===== src/rtl/pe_pkg.sv =====
// ---------------------------------------------------------------------------
// pe_pkg
// Shared definitions for the processing-element operand feeder.
//   DEFAULT_WIDTH : default operand / result width
//   DEFAULT_DEPTH : default number of operand-pair buffer entries
//   pe_state_e    : feeder FSM state encoding
// ---------------------------------------------------------------------------
package pe_pkg;

    localparam int unsigned DEFAULT_WIDTH = 32;
    localparam int unsigned DEFAULT_DEPTH = 8;

    // IDLE   : loading pairs, pe holds its value
    // CLEAR  : one-cycle clear pulse to the pe accumulator
    // STREAM : one stored pair per cycle into the pe
    // SETTLE : pe holds the final sum, which is captured into result
    // DONE   : one-cycle done pulse, buffer released for the next run
    typedef enum logic [2:0] {
        IDLE   = 3'd0,
        CLEAR  = 3'd1,
        STREAM = 3'd2,
        SETTLE = 3'd3,
        DONE   = 3'd4
    } pe_state_e;

endpackage


===== src/rtl/pe_operand_buf.sv =====
// ---------------------------------------------------------------------------
// pe_operand_buf
// DEPTH x 2*WIDTH register file holding operand pairs {a, b}.
// Ports:
//   clk_i          clock
//   we_i           write enable for one pair
//   waddr_i        write index
//   wdata_a_i/b_i  operand pair being written
//   raddr_i        combinational read index (stream counter)
//   rdata_a_o/b_o  operand pair at raddr_i
// Storage is deliberately not reset: the feeder's pair count gates every read.
// ---------------------------------------------------------------------------
module pe_operand_buf #(
    parameter int WIDTH = 32,
    parameter int DEPTH = 8
) (
    input  logic                     clk_i,
    input  logic                     we_i,
    input  logic [$clog2(DEPTH)-1:0] waddr_i,
    input  logic [WIDTH-1:0]         wdata_a_i,
    input  logic [WIDTH-1:0]         wdata_b_i,
    input  logic [$clog2(DEPTH)-1:0] raddr_i,
    output logic [WIDTH-1:0]         rdata_a_o,
    output logic [WIDTH-1:0]         rdata_b_o
);

    logic [2*WIDTH-1:0] mem_q [DEPTH];
    logic [2*WIDTH-1:0] rdata;

    // Single write port; a pair is stored as {a, b} in one entry.
    always_ff @(posedge clk_i) begin
        if (we_i) begin
            mem_q[waddr_i] <= {wdata_a_i, wdata_b_i};
        end
    end

    // Asynchronous read so the operand reaches the pe in the same cycle the
    // stream index selects it.
    assign rdata     = mem_q[raddr_i];
    assign rdata_a_o = rdata[2*WIDTH-1:WIDTH];
    assign rdata_b_o = rdata[WIDTH-1:0];

endmodule


===== src/rtl/pe_feeder.sv =====
// ---------------------------------------------------------------------------
// pe_feeder
// Buffers operand pairs and streams them into an external multiply-accumulate
// pe, then captures the pe accumulator as the dot product.
// Ports:
//   clk, rst        clock, synchronous active-high reset
//   wr_en/wr_a/wr_b load one operand pair (IDLE only, ignored when full)
//   start           begin a run over the loaded pairs (IDLE only)
//   pe_rst          clear pulse to the pe accumulator
//   pe_a/pe_b       operands driven to the pe
//   pe_c            pe accumulator value
//   result          captured dot product
//   done            one-cycle pulse, result valid
//   busy            FSM not in IDLE
//   count/full      pairs loaded / buffer full
// ---------------------------------------------------------------------------
module pe_feeder
    import pe_pkg::*;
#(
    parameter int WIDTH = DEFAULT_WIDTH,
    parameter int DEPTH = DEFAULT_DEPTH
) (
    input  logic                   clk,
    input  logic                   rst,
    input  logic                   wr_en,
    input  logic [WIDTH-1:0]       wr_a,
    input  logic [WIDTH-1:0]       wr_b,
    input  logic                   start,
    output logic                   pe_rst,
    output logic [WIDTH-1:0]       pe_a,
    output logic [WIDTH-1:0]       pe_b,
    input  logic [WIDTH-1:0]       pe_c,
    output logic [WIDTH-1:0]       result,
    output logic                   done,
    output logic                   busy,
    output logic [$clog2(DEPTH):0] count,
    output logic                   full
);

    localparam int IW = $clog2(DEPTH);
    localparam int CW = IW + 1;

    pe_state_e         state_q, state_d;
    logic [CW-1:0]     count_q, count_d;
    logic [CW-1:0]     streamIdx_q, streamIdx_d;
    logic [WIDTH-1:0]  result_q, result_d;
    logic              bufWe;
    logic              isFull;
    logic [WIDTH-1:0]  bufA, bufB;

    assign isFull = (count_q == CW'(DEPTH));

    pe_operand_buf #(
        .WIDTH(WIDTH),
        .DEPTH(DEPTH)
    ) u_buf (
        .clk_i    (clk),
        .we_i     (bufWe),
        .waddr_i  (count_q[IW-1:0]),
        .wdata_a_i(wr_a),
        .wdata_b_i(wr_b),
        .raddr_i  (streamIdx_q[IW-1:0]),
        .rdata_a_o(bufA),
        .rdata_b_o(bufB)
    );

    // Next-state logic. Writes and start are only honoured in IDLE; a write
    // in the same cycle as start still lands, so the run includes it because
    // CLEAR reads the already-incremented count.
    always_comb begin
        state_d     = state_q;
        count_d     = count_q;
        streamIdx_d = streamIdx_q;
        result_d    = result_q;
        bufWe       = 1'b0;

        case (state_q)
            IDLE: begin
                if (wr_en && !isFull) begin
                    bufWe   = 1'b1;
                    count_d = count_q + CW'(1);
                end
                if (start) begin
                    state_d = CLEAR;
                end
            end
            CLEAR: begin
                streamIdx_d = '0;
                state_d     = (count_q != '0) ? STREAM : SETTLE;
            end
            STREAM: begin
                if (streamIdx_q == count_q - CW'(1)) begin
                    state_d = SETTLE;
                end else begin
                    streamIdx_d = streamIdx_q + CW'(1);
                end
            end
            SETTLE: begin
                // The pe registered the last product on the previous edge and
                // holds it now that the operands are zero.
                result_d = pe_c;
                state_d  = DONE;
            end
            DONE: begin
                count_d = '0;
                state_d = IDLE;
            end
            default: begin
                state_d = IDLE;
            end
        endcase
    end

    // State registers with synchronous reset. The buffer itself is not
    // cleared; zeroing count makes its old contents unreachable.
    always_ff @(posedge clk) begin
        if (rst) begin
            state_q     <= IDLE;
            count_q     <= '0;
            streamIdx_q <= '0;
            result_q    <= '0;
        end else begin
            state_q     <= state_d;
            count_q     <= count_d;
            streamIdx_q <= streamIdx_d;
            result_q    <= result_d;
        end
    end

    // Outputs are decoded from registered state only; operands are zero
    // outside STREAM so the pe accumulator holds.
    assign pe_rst = (state_q == CLEAR);
    assign pe_a   = (state_q == STREAM) ? bufA : '0;
    assign pe_b   = (state_q == STREAM) ? bufB : '0;
    assign done   = (state_q == DONE);
    assign busy   = (state_q != IDLE);
    assign result = result_q;
    assign count  = count_q;
    assign full   = isFull;

endmodule


===== config.mk =====
export PLATFORM = ihp-sg13g2
export DESIGN_NAME = pe_feeder
export DESIGN_NICKNAME = d
export VERILOG_FILES = /design/src/rtl/pe_pkg.sv /design/src/rtl/pe_operand_buf.sv /design/src/rtl/pe_feeder.sv
export SDC_FILE = /design/constraint.sdc
export NUM_CORES = 1
export LEC_CHECK = 0
export BUFFER_PORTS_ARGS = -buffer_cell sg13g2_buf_2
export CAP_MARGIN = 15
export CORE_ASPECT_RATIO = 1.25
export CORE_MARGIN = 22
export CORE_UTILIZATION = 30
export DETAILED_ROUTE_END_ITERATION = 7
export PLACE_DENSITY = 0.56
export SYNTH_ARGS = -nofsm -noshare
export SYNTH_HDL_FRONTEND = slang
export SYNTH_SLANG_ARGS = --single-unit

===== constraint.sdc =====
create_clock -name clk -period 1.6 [get_ports clk]
set_input_delay 0.16 -clock clk [delete_from_list [all_inputs] [get_ports clk]]
set_output_delay 0.16 -clock clk [all_outputs]
set_load 0.1 [all_outputs]

---- Word-level counts from Yosys, hierarchy flattened ----
Memories as Yosys holds them, arrays and structs flattened. A register that Yosys moved wholly into a read port is not among the register bits.
Index checks and enable logic that the tools add are counted.
operators by class
  $add $sub $neg .......................... 3
  muxes and demuxes ....................... 16
  reductions and logical operators ........ 10
  eq/ne operators ......................... 10
operators by type and width
  cell                                                                    number
  32-bit 2-to-1 mux                                                       2
  4-bit case mux with 2 select lines                                      2
  3-bit 2-to-1 mux                                                        4
  3-bit case mux with 4 select lines                                      1
  4-bit by 1-bit adder with 4-bit output (second input constant)          2
  4-bit 2-to-1 mux                                                        2
  2-bit != test (second input constant)                                   4
  3-bit by 2-bit equality test with 1-bit output (second input constant)  2
  2-bit AND reduction                                                     3
  1-bit 2-to-1 mux                                                        5
  4-bit equality test                                                     1
  4-bit equality test (second input constant)                             1
  2-bit nonzero test                                                      2
  4-bit nonzero test                                                      1
  4-bit by 1-bit subtractor with 4-bit output (second input constant)     1
  3-bit by 1-bit equality test with 1-bit output (second input constant)  1
  3-bit equality test (second input constant)                             1
  3-bit zero test                                                         1
  3-bit nonzero test                                                      1
  1-bit logical AND                                                       1
  1-bit zero test                                                         1
storage, ports and cells
  input port bits ......................... 100
  memory bits (writable) .................. 512
  word-level logic and storage cells ...... 44
  flip-flop bits (word level) ............. 43
  memories ................................ 1
  output and inout bits ................... 104
memory list
  name         depth  width  read ports  clocked after Yosys merged registers in  wr ports  line                  text
  u_buf.mem_q  8      64     1           1                                        1         pe_operand_buf.sv:27  logic [2*WIDTH-1:0] mem_q [DEPTH];

---- Longest topological paths before layout ----
  depth after elaboration ................. 7
  gate-level depth with buffers ........... 8
  depth with buffers taken out ............ 6

---- By module ----
Synthesis repeated with hierarchy kept, for this count alone.
unflattened totals
  cells, all modules ...................... 1696
  area total of the unflattened synthesis .. 48057.9 sq um
by module, submodules not included
  module          cells an instance  seq. area each (sq um)  area an instance (sq um)  times used
  pe_operand_buf  1388               25082.3                 43632.7                   1
  pe_feeder       308                2106.5                  4425.2                    1

---- Least setup slack after synthesis ----
No wires, ideal clock.
  path type ............................... register to output
  from .................................... reg (tool-made name)
  to ...................................... out pe_b[11]
  buffers on the path ..................... 3
  path slack .............................. -0.059 ns
  data arrival time ....................... 1.499 ns
  cell stages (with the launch flop) ...... 7
  data required time ...................... 1.440 ns
  path through ............................ dfrbpq_1 > buf_2 > buf_2 > buf_4 > mux4_1 > nand2_1 > a21oi_1
RTL lines
  element           line             text
  end: declaration  pe_feeder.sv:31  output logic [WIDTH-1:0] pe_b,

==> metrics.yaml <==
placement:
  port_buffers: 203
  dpl.cell_count: 2567
  hpwlAfterDp_mm: 70.13
  place.gp.congestion: 0.5286
detailed_routing:
  num_vias: 15676
  vias_per_cell: 5.725
  route.detailed.drc: 0
  detail_route.wl_per_cell_um: 34.88
  dr.pass1.iters: 5
  routed_wl_mm: 95.50
  drt-initial-drc-count: 543
  drtAntennaViolNets: 0
timing:
  tightest_slew_ns: 0.2853
  clock_skew_ns: 0.006959
  clock.fmax_mhz: 643.9
  period_minus_slack_ns: 1.553
  setup_violations: 0
  rsz0062_at_grt: "yes"
  fin_tns_setup_ns: 0
  hold_viol_final: 0
  slew_viol_final: 0
  fin_crit_sh_pct: 97.07
  maxSlewHeadroom_pct: 88.62
  drv_fanout: 1
logic_synthesis:
  yosys_most_used_dff: "dfrbpq_1"
  synthDistinctLibCells: 35
  synth_area_per_cell_um2: 26.62
  netlist_area_um2: 47430
  ys_warn_count: 1
  ys_seq_area_share_pct: 57.64
  syn_inst: 1782
  yosys_register_bits: 558
global_route:
  overflow: 0
  grt_use_metal2_pct: 16.05
  grt_usage_pct: 6.361
  grt_pass1_vias: 17683
  grt_util_metal4_pct: 0.01729
  grt_max_degree: 17
  grt_pass1_wl_mm: 141.4
  use_metal3_pct: 9.981
  busiest_layer: "Metal2"
  grt_antenna_before_repair: 0
setup_path:
  reg2reg_from: "state_q[1]$_SDFFE_PP0P_"
  crit_path_max_fanout: 7
  reg2regPathDepth: 7
  cp.required_ns: 1.44
  r2r-end: "u_buf.mem_q[5][38]$_DFFE_PP_"
  worstSetupPathType: "reg2out"
  worst_setup_path_start_kind: "register"
  end_kind: "output port"
  ff2ff_setup_slack_ns: 0.10
  crit_arrival_ns: 1.39
worst_hold_path:
  hold_end: "u_buf.mem_q[3][53]$_DFFE_PP_"
  whs_path_depth: 2
  hold_path.class: "in2reg"
  min_from: "wr_a[21]"
cells_and_area:
  nets: 2829
  final_util_pct: 39.75
  layout.cells.non_filler: 2738
  syn_to_final_growth_pct: 31.64
  drive_above_1_share_pct: 20.75
  diodes: 0
power_and_ir_drop:
  p_switching_mw: 10.82
  p_leak_nw: 6468
  totalPowerFinal_mw: 48.94
  p_per_area_nw_per_um2: 783.9
  swShare_pct: 22.10
  power.internal_mw: 38.12
  p_clk_share_pct: 27.1
  seqPwrFrac_pct: 49.9
  ir_drop_uv: 13620
  p_comb_share_pct: 22.9
floorplanning:
  nWellTaps: 0
  start_util_pct: 30.19
  die_h_um: 488.5
  core_area_um2: 157100
  boundaryPins: 204
  fp.dieArea_um2: 195200
  fp.dieW_um: 399.6
  fp-row-count: 117
clock_tree:
  clk_pin_slew_ns: 0.03
  cts_tree: "done"
  clock_latency_ns: 0.34
  numClockSinks: 558
  clockBufferDepth: 3
  root_buffer: "buf_16"
  cts_made_buffers: 87
  htree_levels: 4
run:
  cap_violations: 0
outcome:
  violations: "max-fanout violations"
  status: "complete, but fails checks"
[registers in the layout, summed over array words and instances, names as in the netlist, named ones only]
name         flops
u_buf.mem_q    512
result          32
count            4
streamIdx_q      4
state_q          3
[layout make-up]
| cell class | count | area [um^2] |
|---|---|---|
| clock buffers | 97 | 4400 |
| clock inverters | 1 | 7.258 |
| fillers | 9125 | 94650 |
| inverters | 9 | 63.50 |
| multi-input cells | 1017 | 17940 |
| flip-flops and latches | 558 | 27340 |
| tie cells | 558 | 4050 |
| repair buffers | 498 | 8635 |
[power by group through the flow]
stage | sequential (mW) | combinational (mW) | clock (mW)
after floorplan | 24.4 | 6.88 | 0
after global placement | 24.5 | 10.5 | 0
after detailed placement | 24.6 | 10.6 | 0
after CTS | 24.5 | 11.2 | 13.4
after global routing | 24.7 | 11.9 | 13.9
final | 24.4 | 11.2 | 13.3
[worst max-delay path by stage]
stage,startpoint,to,slack (ns),depth (start not counted)
finish,register,pe_a[24],0.05,7
global route,register,pe_b[29],-0.09,7
CTS,register,pe_a[31],-0.05,7
detailed placement,state_q[0]$_SDFFE_PP0P_,u_buf.mem_q[5][41]$_DFFE_PP_,-0.04,7
global placement,state_q[0]$_SDFFE_PP0P_,pe_b[23],0.06,7
floorplan,register,pe_b[19],-0.06,6
[routing by layer]
layer	wire length, um	vias to the layer above
Metal5	12	-
Metal2	53870	7259
Metal3	40980	102
Metal1	-	8313
Metal4	631	2
[through the flow]
stage	setup slack (ns)	instance area, um^2	hold slack [ns]
detailed placement	-0.03924	55410	0.2918
finish	0.04695	62440	0.07110
global placement	0.06153	55410	0.2868
global route	-0.09408	62440	0.0004425
CTS	-0.04935	61550	0.0003375
floorplan	-0.05902	51560	0.2658
[cells in the mapped netlist, drive strengths merged (4+ instances only)]
cell	instances	share of area, %
nand2b	70	1.3
mux2	515	20
nand4	7	0.16
nand2	137	2.1
buf	197	5.4
inv	9	0.13
a21oi	102	2.0
nor2	11	0.18
xnor2	6	0.18
and2	7	0.13
nand3	4	0.077
nor3	9	0.22
dfrbpq	558	58
o21ai	4	0.077
mux4	128	10
[critical path: stages, from the launching register on]
cell	delay [ns]
dfrbpq_2	0.21
buf_16	0.10
buf_16	0.09
buf_16	0.07
mux4_1	0.19
nand2b_1	0.08
a21oi_2	0.16
buf_16	0.13
[placed cells by master, fill, tap and decap left out, types with 2 or more instances in the layout]
master	count
xnor2_1	6
buf_2	198
nor2b_1	2
nor3_2	3
nand4_1	7
nand3b_1	2
buf_4	32
a21oi_1	39
inv_1	7
nand3_1	4
inv_2	2
o21ai_1	4
a21oi_2	63
or3_1	2
nand2_1	102
a21o_1	2
tiehi	558
buf_16	183
a22oi_1	2
nor4_1	3
mux4_1	128
mux2_1	511
dfrbpq_1	555
nand2b_1	69
nor3_1	6
nor2_1	10
buf_1	87
dfrbpq_2	3
dlygate4sd3_1	55
nand2_2	35
buf_8	40
mux2_2	4
and2_1	7
[what timing repair did]
action	in CTS	in global routing
endpoints found under the hold margin	75	4
setup endpoints to repair	73	74
cloned	0	0
hold buffers	51	4
setup buffers	6	14
pin swaps	24	53
resized for setup	154	79
[cell families (layout without fill, tap and decap cells)]
kind of cell | after synthesis | in the layout | synth area share (%)
AND/OR/NAND/NOR | 258 | 258 | 4.507
XOR/XNOR | 6 | 6 | 0.1836
other | 1 | 558 | 0.01530
AO/OA/AOI/OAI | 110 | 110 | 2.138
buffers and inverters | 206 | 605 | 5.520
multiplexers | 643 | 643 | 30.00
flip-flops | 558 | 558 | 57.64
No activity file was read; power rests on OpenSTA's default activity.
